**config.mk**
```make
export PLATFORM = asap7
export DESIGN_NAME = write_back_register_file
export DESIGN_NICKNAME = d
export VERILOG_FILES = /design/src/rtl/mips_pkg.sv /design/src/rtl/write_back_mux.sv /design/src/rtl/write_back_register_file.sv
export SDC_FILE = /design/constraint.sdc
export NUM_CORES = 2
export LEC_CHECK = 0
export BUFFER_PORTS_ARGS = -buffer_cell BUFx2_ASAP7_75t_R
export CAP_MARGIN = 30
export CORE_UTILIZATION = 65
export CORNER = BC
export DETAILED_ROUTE_END_ITERATION = 8
export PLACE_DENSITY = 0.81
export SLEW_MARGIN = 15
export SYNTH_ARGS = -nofsm -noshare
export SYNTH_HDL_FRONTEND = slang
export SYNTH_SLANG_ARGS = --single-unit
```
**constraint.sdc**
```tcl
# times in ps, capacitances in fF
create_clock -name clk -period 3540 [get_ports clk]
set_input_delay 708 -clock clk [delete_from_list [all_inputs] [get_ports clk]]
set_output_delay 708 -clock clk [all_outputs]
set_load 2 [all_outputs]
```
**src/rtl/mips_pkg.sv**
```systemverilog
// Shared widths and constants for the MIPS pipeline.
// Register 0 is the architectural zero register.
package mips_pkg;

  localparam int DATA_WIDTH = 32;
  localparam int ADDR_WIDTH = 5;

  localparam logic [ADDR_WIDTH-1:0] ZERO_REG = 5'd0;

endpackage

```
**src/rtl/write_back_mux.sv**
```systemverilog
// Write-back source select: load data or ALU result.
// Purely combinational, also feeds the forwarding path.
module write_back_mux
  import mips_pkg::*;
#(
  parameter int WIDTH = mips_pkg::DATA_WIDTH
) (
  input  logic             memory_to_register,
  input  logic [WIDTH-1:0] memory_data,
  input  logic [WIDTH-1:0] alu_result,
  output logic [WIDTH-1:0] data
);

  assign data = memory_to_register ? memory_data : alu_result;

endmodule

```
**src/rtl/write_back_register_file.sv**
```systemverilog
// MIPS write-back stage and 32-entry register file with
// write-first read bypass and a committed-write counter.
module write_back_register_file
  import mips_pkg::*;
#(
  parameter int DATA_WIDTH = mips_pkg::DATA_WIDTH,
  parameter int ADDR_WIDTH = mips_pkg::ADDR_WIDTH
) (
  input  logic                  clk,
  input  logic                  rst,
  input  logic [DATA_WIDTH-1:0] memory_data_in,
  input  logic [DATA_WIDTH-1:0] alu_result_in,
  input  logic [ADDR_WIDTH-1:0] register_destination_in,
  input  logic                  memory_to_register_in,
  input  logic                  reg_write_in,
  input  logic [ADDR_WIDTH-1:0] read_register_1,
  input  logic [ADDR_WIDTH-1:0] read_register_2,
  output logic [DATA_WIDTH-1:0] read_data_1,
  output logic [DATA_WIDTH-1:0] read_data_2,
  output logic [DATA_WIDTH-1:0] write_back_data,
  output logic [31:0]           write_count
);

  localparam int DEPTH = 1 << ADDR_WIDTH;

  logic [DATA_WIDTH-1:0] regs [DEPTH];
  logic                  commit;

  write_back_mux #(
    .WIDTH(DATA_WIDTH)
  ) u_mux (
    .memory_to_register(memory_to_register_in),
    .memory_data       (memory_data_in),
    .alu_result        (alu_result_in),
    .data              (write_back_data)
  );

  assign commit = reg_write_in &&
    (register_destination_in != ZERO_REG);

  always_ff @(posedge clk or posedge rst) begin
    if (rst) begin
      for (int i = 0; i < DEPTH; i++)
        regs[i] <= '0;
    end else if (commit) begin
      regs[register_destination_in] <= write_back_data;
    end
  end

  always_ff @(posedge clk or posedge rst) begin
    if (rst)
      write_count <= '0;
    else if (commit)
      write_count <= write_count + 32'd1;
  end

  // Bypass stays live in reset; zero register wins over bypass.
  always_comb begin
    read_data_1 = regs[read_register_1];
    if (commit && read_register_1 == register_destination_in)
      read_data_1 = write_back_data;
    if (read_register_1 == ZERO_REG)
      read_data_1 = '0;
  end

  always_comb begin
    read_data_2 = regs[read_register_2];
    if (commit && read_register_2 == register_destination_in)
      read_data_2 = write_back_data;
    if (read_register_2 == ZERO_REG)
      read_data_2 = '0;
  end

endmodule

```
**asap7_excerpts/config.mk**
```make
# Some lines of asap7/config.mk
# The design's config.mk overrides what is set with ?=.
export DONT_USE_CELLS          = *x1p*_ASAP7* *xp*_ASAP7*
export DONT_USE_CELLS          += SDF* ICG*
export PLACE_DENSITY ?= 0.60
export MIN_ROUTING_LAYER       ?= M2
export MIN_CLK_ROUTING_LAYER   ?= M4
export MAX_ROUTING_LAYER       ?= M7
```
**asap7_excerpts/tech.lef**
```lef
# Some lines of asap7/lef/asap7_tech_1x_201209.lef
LAYER M2
  TYPE ROUTING ;
  DIRECTION HORIZONTAL ;
  WIDTH 0.018 ;
  PITCH 0.045 0.036 ;
END M2
LAYER M3
  TYPE ROUTING ;
  DIRECTION VERTICAL ;
  PITCH 0.036 ;
  WIDTH 0.018 ;
END M3
LAYER M4
  TYPE ROUTING ;
  DIRECTION HORIZONTAL ;
  PITCH 0.048 ;
  WIDTH 0.024 ;
END M4
LAYER M5
  TYPE ROUTING ;
  DIRECTION VERTICAL ;
  PITCH 0.048 ;
  WIDTH 0.024 ;
END M5
LAYER M6
  TYPE ROUTING ;
  DIRECTION HORIZONTAL ;
  PITCH 0.064 ;
  WIDTH 0.032 ;
END M6
LAYER M7
  TYPE ROUTING ;
  DIRECTION VERTICAL ;
  PITCH 0.064 ;
  WIDTH 0.032 ;
  TYPE ROUTING ;
  DIRECTION VERTICAL ;
END M7
# Some lines of asap7/lef/asap7sc7p5t_28_R_1x_220121a.lef
SITE asap7sc7p5t
  CLASS CORE ;
  SIZE 0.054 BY 0.270 ;
END asap7sc7p5t
```
**asap7_excerpts/setRC.tcl**
```tcl
# Some lines of asap7/setRC.tcl
# Resistance in kohm and capacitance in fF, per um of wire. Final timing uses extracted values instead.
set_layer_rc -layer M2 -resistance 4.62311E-02 -capacitance 1.84542E-01
set_layer_rc -layer M3 -resistance 3.63251E-02 -capacitance 1.53955E-01
set_layer_rc -layer M4 -resistance 2.03083E-02 -capacitance 1.89434E-01
set_layer_rc -layer M5 -resistance 1.93005E-02 -capacitance 1.71593E-01
set_layer_rc -layer M6 -resistance 1.18619E-02 -capacitance 1.76146E-01
set_layer_rc -layer M7 -resistance 1.25311E-02 -capacitance 1.47030E-01
set_wire_rc -signal -resistance 3.23151E-02 -capacitance 1.73323E-01
set_wire_rc -clock -resistance 5.13971E-02 -capacitance 1.44549E-01
```
**asap7_excerpts/cells.lib**
```liberty
/* An excerpt, not the whole library; the values are those that the flow read. Cells: for some kinds
   of gate, the type with the most instances after synthesis. It also covers part of the worst setup
   path after synthesis. Delay tables are given for some arcs of that path, cut to the rows and
   columns near its slews and loads. Units and nominal conditions, the same in each file, are given
   once. Everything else is left out. */
/* asap7/lib/NLDM/asap7sc7p5t_AO_RVT_FF_nldm_211120.lib.gz */
library (asap7sc7p5t_AO_RVT_FF_nldm_211120) {
  delay_model : table_lookup;
  capacitive_load_unit (1,ff);
  leakage_power_unit : "1pW";
  time_unit : "1ps";
  voltage_unit : "1V";
  nom_temperature : 0;
  nom_voltage : 0.77;
  operating_conditions (PVT_0P77V_0C) {
    process : 1;
    temperature : 0;
    voltage : 0.77;
  }
  lu_table_template (delay_template_7x7_x1) {
    variable_1 : input_net_transition;
    variable_2 : total_output_net_capacitance;
  }
  cell (AO21x1_ASAP7_75t_R) {
    area : 0.08748;
    pin (Y) {
      direction : output;
      function : "(A1 * A2) + (B)";
      timing () {
        related_pin : "A2";
        timing_sense : positive_unate;
        timing_type : combinational;
        cell_fall (delay_template_7x7_x1) {
          index_1 ("5, 10, 20");
          index_2 ("1.44, 2.88");
          values ( \
            "15.6911, 19.4653", \
            "17.0571, 20.8193", \
            "19.6835, 23.4778" \
          );
        }
      }
    }
    pin (A1) {
      direction : input;
      capacitance : 0.620008;
    }
    pin (A2) {
      direction : input;
      capacitance : 0.634173;
    }
    pin (B) {
      direction : input;
      capacitance : 0.634463;
    }
  }
}
/* asap7/lib/NLDM/asap7sc7p5t_INVBUF_RVT_FF_nldm_220122.lib.gz */
library (asap7sc7p5t_INVBUF_RVT_FF_nldm_211120) {
  lu_table_template (delay_template_7x7_x1) {
    variable_1 : input_net_transition;
    variable_2 : total_output_net_capacitance;
  }
  cell (BUFx2_ASAP7_75t_R) {
    area : 0.0729;
    pin (Y) {
      direction : output;
      function : "A";
      timing () {
        related_pin : "A";
        timing_sense : positive_unate;
        timing_type : combinational;
        cell_fall (delay_template_7x7_x1) {
          index_1 ("5, 10, 20");
          index_2 ("2.88, 5.76");
          values ( \
            "15.6055, 19.421", \
            "17.2451, 21.0313", \
            "20.3794, 24.1683" \
          );
        }
      }
    }
    pin (A) {
      direction : input;
      capacitance : 0.577042;
    }
  }
  cell (BUFx3_ASAP7_75t_R) {
    area : 0.08748;
    pin (Y) {
      direction : output;
      function : "A";
      timing () {
        related_pin : "A";
        timing_sense : positive_unate;
        timing_type : combinational;
        cell_fall (delay_template_7x7_x1) {
          index_1 ("10, 20, 40");
          index_2 ("5.76, 11.52");
          values ( \
            "18.1104, 22.91", \
            "21.196, 26.0084", \
            "26.0286, 30.9357" \
          );
        }
      }
    }
    pin (A) {
      direction : input;
      capacitance : 0.693513;
    }
  }
  cell (INVx2_ASAP7_75t_R) {
    area : 0.05832;
    pin (Y) {
      direction : output;
      function : "!A";
      timing () {
        related_pin : "A";
        timing_sense : negative_unate;
        timing_type : combinational;
        cell_fall (delay_template_7x7_x1) {
          index_1 ("10, 20");
          index_2 ("1.44, 2.88, 5.76");
          values ( \
            "5.5889, 7.70026, 11.1566", \
            "7.02784, 9.84565, 14.151" \
          );
        }
      }
    }
    pin (A) {
      direction : input;
      capacitance : 1.32045;
    }
  }
}
/* asap7/lib/NLDM/asap7sc7p5t_OA_RVT_FF_nldm_211120.lib.gz */
library (asap7sc7p5t_OA_RVT_FF_nldm_211120) {
  lu_table_template (delay_template_7x7_x1) {
    variable_1 : input_net_transition;
    variable_2 : total_output_net_capacitance;
  }
  cell (OA211x2_ASAP7_75t_R) {
    area : 0.11664;
    pin (Y) {
      direction : output;
      function : "(A1 * B * C) + (A2 * B * C)";
      timing () {
        related_pin : "A2";
        timing_sense : positive_unate;
        timing_type : combinational;
        cell_fall (delay_template_7x7_x1) {
          index_1 ("5, 10, 20, 40");
          index_2 ("1.44, 2.88, 5.76");
          values ( \
            "22.2619, 25.0591, 29.6048", \
            "23.5575, 26.3436, 30.8953", \
            "26.6167, 29.4031, 33.9049", \
            "32.2548, 35.0184, 39.5436" \
          );
        }
      }
    }
    pin (A1) {
      direction : input;
      capacitance : 0.541166;
    }
    pin (A2) {
      direction : input;
      capacitance : 0.570419;
    }
    pin (B) {
      direction : input;
      capacitance : 0.437017;
    }
    pin (C) {
      direction : input;
      capacitance : 0.447261;
    }
  }
  cell (OA21x2_ASAP7_75t_R) {
    area : 0.10206;
    leakage_power () {
      value : 118.393;
    }
    pin (Y) {
      direction : output;
      function : "(A1 * B) + (A2 * B)";
    }
    pin (A1) {
      direction : input;
      capacitance : 0.618357;
    }
    pin (A2) {
      direction : input;
      capacitance : 0.64849;
    }
    pin (B) {
      direction : input;
      capacitance : 0.636321;
    }
  }
}
/* asap7/lib/NLDM/asap7sc7p5t_SIMPLE_RVT_FF_nldm_211120.lib.gz */
library (asap7sc7p5t_SIMPLE_RVT_FF_nldm_250407) {
  lu_table_template (delay_template_7x7) {
    variable_1 : input_net_transition;
    variable_2 : total_output_net_capacitance;
  }
  cell (NAND2x1_ASAP7_75t_R) {
    area : 0.08748;
    cell_leakage_power : 73.0228;
    leakage_power () {
      value : 73.0228;
    }
    pin (Y) {
      direction : output;
      function : "(!A) + (!B)";
    }
    pin (A) {
      direction : input;
      capacitance : 1.07898;
    }
    pin (B) {
      direction : input;
      capacitance : 1.08055;
    }
  }
  cell (OR5x1_ASAP7_75t_R) {
    area : 0.11664;
    pin (Y) {
      direction : output;
      function : "(A) + (B) + (C) + (D) + (E)";
      timing () {
        related_pin : "D";
        timing_sense : positive_unate;
        timing_type : combinational;
        cell_fall (delay_template_7x7) {
          index_1 ("5, 10, 20");
          index_2 ("0.72, 1.44");
          values ( \
            "31.0154, 34.1902", \
            "31.9488, 35.1254", \
            "33.6021, 36.7786" \
          );
        }
      }
    }
    pin (A) {
      direction : input;
      capacitance : 0.56734;
    }
    pin (B) {
      direction : input;
      capacitance : 0.522478;
    }
    pin (C) {
      direction : input;
      capacitance : 0.520474;
    }
    pin (D) {
      direction : input;
      capacitance : 0.52088;
    }
    pin (E) {
      direction : input;
      capacitance : 0.561649;
    }
  }
}
/* asap7/lib/NLDM/asap7sc7p5t_SEQ_RVT_FF_nldm_220123.lib */
library (asap7sc7p5t_SEQ_RVT_FF_nldm_220123) {
  cell (DFFASRHQNx1_ASAP7_75t_R) {
    area : 0.37908;
    leakage_power () {
      value : 190.671;
    }
    pin (QN) {
      direction : output;
      function : "IQN";
    }
    pin (CLK) {
      direction : input;
      capacitance : 0.503152;
    }
    pin (D) {
      direction : input;
      capacitance : 0.623429;
    }
    pin (RESETN) {
      direction : input;
      capacitance : 0.802909;
    }
    pin (SETN) {
      direction : input;
      capacitance : 1.16446;
    }
    ff (IQN,IQNN) {
      clear : "!SETN";
      clocked_on : "CLK";
      next_state : "!D";
      preset : "!RESETN";
    }
  }
}
```
Word level (Yosys, flattened, before mapping)
Index checks and enable logic that the tools add are counted.
Storage, ports and cells
  register bits after elaboration: 1056
  bits of input ports: 83
  output and inout bits: 128
  word-level logic and storage cells: 64
Cells by class
  add/sub/neg operators: 1
  magnitude comparators: 4
  equality and inequality tests: 2
  muxes and demuxes: 14
  bitwise operators: 3
  reduce and logical (&&, ||, !) cells: 7
Operator list (number)
  $bwmux W1024: 1
  $bmux W32 S5: 2
  $mux W32: 10
  $demux W32 S5: 1
  $add A32 B1 Y32 const B: 1
  $ge A6 B6 Y1 const B: 3
  $not A5 Y6: 3
  $eq A5 B5 Y1: 2
  $logic_not A5 Y1: 2
  $lt A6 B1 Y1 const B: 1
  $reduce_bool A5 Y1: 1
  $logic_and A1 B1 Y1: 4

Depth between registers and ports, before layout
  depth after elaboration: 6
  gate-level depth with buffers: 10
  gate-level depth less buffers: 6

Hierarchy
Synthesis repeated with hierarchy kept, for this count alone.
Unflattened totals
  cell total of the unflattened synthesis: 7299
  area, all modules: 962.047 um^2
By module, submodules not included
  write_back_register_file: instances 1, cells an instance 7228, area an instance 955.165 um^2, sequential area each 388.178 um^2
  write_back_mux: instances 1, cells an instance 71, area an instance 6.882 um^2, sequential area each 0.000 um^2

Least setup slack after synthesis
No wires, ideal clock.
  path kind: input -> output
  from: input read_register_2[1]
  to: output read_data_2[24]
  arrival: 889.8 ps
  required time: 2832.0 ps
  path slack: 1942.2 ps
  stages: 9
  path buffers: 4
  cell sequence: BUFx3 > INVx2 > BUFx2 > BUFx2 > BUFx3 > OA211x2 > OR5x1 > OA211x2 > AO21x1
Between the ends
  cells in the longest elaborated chain, start to end: 6
  elaborated cells on any way between the ends: 9
  those cells by class: 1 x eq/ne; 5 x mux; 1 x bitwise; 2 x reduce/logical
Ends and longest elaborated chain
  from (decl): line write_back_register_file.sv:17  | input logic [ADDR_WIDTH-1:0] read_register_2,
  $not A5 Y6 (not written as such): line write_back_register_file.sv:67  | read_data_2 = regs[read_register_2];
  $bmux W32 S5: line write_back_register_file.sv:67
  $mux W32 (not written as such) (2 in series): line write_back_register_file.sv:67
  $mux W32: line write_back_register_file.sv:68  | if (commit && read_register_2 == register_destination_in)
  $mux W32 (*): line write_back_register_file.sv:70  | if (read_register_2 == ZERO_REG)
  to (decl): line write_back_register_file.sv:19  | output logic [DATA_WIDTH-1:0] read_data_2,
Every way passes the cells marked *; elsewhere a longest branch is shown, timed or not. The select of a mux whose other input is x is not followed.

Final worst setup path
  from: input read_register_1[0]
  to: output read_data_1[11]
Between the ends
  cells in the longest elaborated chain, start to end: 6
  elaborated cells on any way between the ends: 9
  those cells by class: 1 x eq/ne; 5 x mux; 1 x bitwise; 2 x reduce/logical
Ends and longest elaborated chain
  from (decl): line write_back_register_file.sv:16  | input logic [ADDR_WIDTH-1:0] read_register_1,
  $not A5 Y6 (not written as such): line write_back_register_file.sv:59  | read_data_1 = regs[read_register_1];
  $bmux W32 S5: line write_back_register_file.sv:59
  $mux W32 (not written as such) (2 in series): line write_back_register_file.sv:59
  $mux W32: line write_back_register_file.sv:60  | if (commit && read_register_1 == register_destination_in)
  $mux W32 (*): line write_back_register_file.sv:62  | if (read_register_1 == ZERO_REG)
  to (decl): line write_back_register_file.sv:18  | output logic [DATA_WIDTH-1:0] read_data_1,
Marks and branches as above.

Cells and area after synthesis, for the excerpt's cell types
Cells by type
  NAND2x1: number 1201, total area 105.063 um^2
  OA21x2: number 1164, total area 118.798 um^2
  DFFASRHQNx1: number 1024, total area 388.178 um^2
  AO21x1: number 875, total area 76.545 um^2
  BUFx2: number 728, total area 53.071 um^2
  OA211x2: number 641, total area 74.766 um^2
  BUFx3: number 22, total area 1.925 um^2
  OR5x1: number 12, total area 1.400 um^2
  INVx2: number 2, total area 0.117 um^2
  other types (34): number 1587, total area 138.816 um^2
  all cells: number 7256, total area 958.679 um^2

Cell delays on the worst setup path before layout
No wires, ideal clock.
Start of the path
  path kind: input -> output
  arrival at the input port: 708.0 ps
Arc by arc
  BUFx3: pins A -> Y, transitions rise -> rise, slew at the input 0.0 ps, fanout 7, output load 4.90 fF, arc delay 13.8 ps
  INVx2: pins A -> Y, transitions rise -> fall, slew at the input 12.9 ps, fanout 4, output load 2.31 fF, arc delay 7.4 ps
  BUFx2: pins A -> Y, transitions fall -> fall, slew at the input 8.8 ps, fanout 10, output load 5.24 fF, arc delay 19.9 ps
  BUFx2: pins A -> Y, transitions fall -> fall, slew at the input 16.0 ps, fanout 10, output load 4.86 fF, arc delay 21.7 ps
  BUFx3: pins A -> Y, transitions fall -> fall, slew at the input 15.3 ps, fanout 10, output load 6.32 fF, arc delay 20.2 ps
  OA211x2: pins A2 -> Y, transitions fall -> fall, slew at the input 13.8 ps, fanout 1, output load 0.52 fF, arc delay 22.9 ps
  OR5x1: pins D -> Y, transitions fall -> fall, slew at the input 8.9 ps, fanout 1, output load 0.44 fF, arc delay 30.5 ps
  OA211x2: pins C -> Y, transitions fall -> fall, slew at the input 9.8 ps, fanout 1, output load 0.63 fF, arc delay 27.0 ps
  AO21x1: pins A2 -> Y, transitions fall -> fall, slew at the input 9.2 ps, fanout 1, output load 2.00 fF, arc delay 18.3 ps
At the end point
  arrival: 889.8 ps
  required time: 2832.0 ps
  path slack: 1942.2 ps

==> impl_metrics.env <==
export IMPL_worstPathArrival_ps=1191
export IMPL_synth_comb_area_leader="compound AO/OA/AOI/OAI gates"
export IMPL_synth_compound_area_share_pct=32.4
export IMPL_yosys_area_share_simple_pct=18.4
export IMPL_synthAdderAreaFrac_pct=0
export IMPL_regArea_um2=388
export IMPL_reg2reg_to="write_count[26]$_DFFE_PP0P_"
export IMPL_cts_resized=0
export IMPL_syn2layout_area_growth_pct=6.33
export IMPL_drt_first_pass_iters=6
export IMPL_worstPathRequired_ps=2832
export IMPL_cts_sinks=1024
export IMPL_maxSlewHeadroom_pct=-23.9
export IMPL_path_class="input port to primary output"
export IMPL_numCtsBuffers=54
export IMPL_fillerInstances=7612
export IMPL_tns_ps=0
export IMPL_grt_pass1_vias=66838
export IMPL_final_common_cell="NAND2x1"
export IMPL_final_cell_mix="NAND2x1 (1,178), OA21x2 (1,164), DFFASRHQNx1 (1,024), TIEHIx1 (1,024), AO21x1 (875)"
export IMPL_period_share_pct=53.6
export IMPL_leakagePower_nw=543
export IMPL_wire_per_inst_um=3.73
export IMPL_die_h_um=40.4
export IMPL_antenna_cells=0
export IMPL_dp_hpwl_mm=17.7
export IMPL_die_area_um2=1630
export IMPL_fin_crit_ps=1899
export IMPL_p_total_mw=1.50
export IMPL_cts_root_buf="BUFx8"
export IMPL_rr_startpoint="write_count[4]$_DFFE_PP0P_"
export IMPL_setup_violations_final=0
export IMPL_vias=79497
export IMPL_worstHoldPathType="flop to flop"
export IMPL_grt_use_total_pct=22.1
export IMPL_max_clock_path_buffers=3
export IMPL_grt_overflow_total=0
export IMPL_violations="slew limit"
export IMPL_hold_end="write_count[31]$_DFFE_PP0P_"
export IMPL_power_density_nw_per_um2=1470
export IMPL_worstSetupEndpointType="primary output"
export IMPL_synth_avg_cell_area_um2=0.132
export IMPL_drive_gt1_share_pct=35.1
export IMPL_rsz0062_at_grt="false"
export IMPL_hold_violations=0
export IMPL_num_io_pins=211
export IMPL_hold_buffers=0
export IMPL_portBuffers=210
export IMPL_clk_latency_ps=88
export IMPL_drt_iter0_drc=2672
export IMPL_synthArstFlopShare_pct=100
export IMPL_wl_mm=31.2
export IMPL_multiInputGateArea_um2=495
export IMPL_worst_path_max_fanout=90
export IMPL_grt_max_degree=140
export IMPL_cts_setup_buffers=0
export IMPL_synth_ff_type="DFFASRHQNx1"
export IMPL_skew_ps=9.13
export IMPL_yosysWarnings=1
export IMPL_die_w_um=40.4
export IMPL_synth_distinct_cells=43
export IMPL_drcViolationCount=0
export IMPL_start_util_pct=65.7
export IMPL_reg2reg_slack_ps=3270
export IMPL_tightest_slew_ps=396
export IMPL_cp_start_kind="input port"
export IMPL_grt_first_pass_wirelength_mm=43.4
export IMPL_core_area_um2=1460
export IMPL_cts_htree_levels=2
export IMPL_ant_nets=0
export IMPL_cts_tree="done"
export IMPL_fmax_mhz=527
export IMPL_vias_per_cell=9.53
export IMPL_synthCells=7256
export IMPL_place_congestion=0.634
export IMPL_synth_seq_cells=1024
export IMPL_nNetsFinal=8029
export IMPL_worst_hold_startpoint="write_count[31]$_DFFE_PP0P_"
export IMPL_reg2reg_depth=6
export IMPL_peakVddDrop_uv=702
export IMPL_rows=141
export IMPL_hold_depth=2
export IMPL_clk_pin_slew_ps=14
export IMPL_ys_seq_area_share_pct=40.5
export IMPL_synth_xor_area_share_pct=0.678
export IMPL_synth_area_um2=959
export IMPL_slew_viol_final=42
export IMPL_outcome="finished, violations left"
export IMPL_drv_cap=0
critical path, cell delays in order:
cell     delay (ps)
BUFx8            20
BUFx3            49
BUFx6f           49
BUFx3            64
OA211x2          49
OA21x2           18
OR4x1            25
OA21x2           15
AO221x1          35
BUFx2            25
how the worst max path moves through the flow:
stage / startpoint / endpoint / slack, ps / cells past startpoint
floorplan: rst / regs[0]$_DFFE_PP0P_ / 849 / 1
global route: read_register_1[0] / read_data_1[11] / 1662 / 10
finish: read_register_1[0] / read_data_1[11] / 1641 / 10
global placement: read_register_1[2] / read_data_1[11] / 1692 / 9
detailed placement: read_register_1[2] / read_data_1[11] / 1693 / 9
CTS: read_register_1[2] / read_data_1[11] / 1691 / 9
cell families (layout without fill, tap and decap cells):
kind of cell	after synthesis	after routing
AO/OA/AOI/OAI	2970	2970
XOR/XNOR	40	40
buffers and inverters	1238	951
flip-flops	1024	1024
other	1	1024
AND/OR/NAND/NOR	1983	1983
final cells by class:
type	instances	share of cell area, %
Clock buffer	81	2.17
Clock inverter	21	0.199
Inverter	484	2.09
Multi-Input combinational cell	4993	48.6
Sequential cell	1024	38.1
Tap cell	353	1.01
Tie cell	1024	4.39
Timing Repair Buffer	365	3.45
Yosys cell counts, types with 3 or more instances:
cell type	n	share of area [%]
OA21x2	1164	12
OR3x1	110	1.0
AOI221x1	4	0.085
OR4x1	106	1.1
AO22x1	38	0.52
OAI22x1	19	0.29
AND2x2	345	3.1
XOR2x2	3	0.050
AOI211x1	32	0.58
XNOR2x2	31	0.52
AO32x1	44	0.54
AND3x1	97	0.89
OA211x2	641	7.8
AND4x1	3	0.032
XNOR2x1	6	0.11
NOR2x1	8	0.073
AO21x1	875	8.0
DFFASRHQNx1	1024	40
INVx1	482	2.2
OR5x1	12	0.15
OR3x4	3	0.041
OAI21x1	26	0.32
OA33x2	9	0.14
AOI22x1	78	1.2
BUFx2	728	5.5
AO221x1	36	0.55
NAND2x1	1201	11
OR2x2	89	0.81
BUFx3	22	0.20
per-layer routing:
metal	track usage [%]	routed length (um)	vias up
M2	48.2	7680	42591
M6	0.0829	63	10
M5	6.41	1530	63
M7	0.0816	19	-
M1	-	-	25372
M4	10.6	7110	1181
M3	44.4	14800	10280
registers in the layout (all words and copies together), names as in the netlist:
name	flops
regs	992
write_count	32
metrics by stage:
step / setup WS, ps / area (um2) / std cells / hold slack, ps / utilization [%]
3_5_place_dp: 1693 / 991 / 8229 / 41.9 / 67.9
2_1_floorplan: 849 / 1000 / 8279 / 45.2 / -
3_3_place_gp: 1692 / 989 / 8221 / 41.8 / 67.7
6_report: 1641 / 1020 / 8345 / 41.9 / 69.8
4_1_cts: 1691 / 1010 / 8331 / 42.2 / 69.5
5_1_grt: 1662 / 1020 / 8345 / 44.1 / 69.8
where the power goes:
group	internal (mW)	switching [mW]
Sequential	0.537	0.0858
Combinational	0.292	0.237
Clock	0.181	0.166
Total	1.01	0.489
Note: power is estimated with default switching activity, not from simulation.
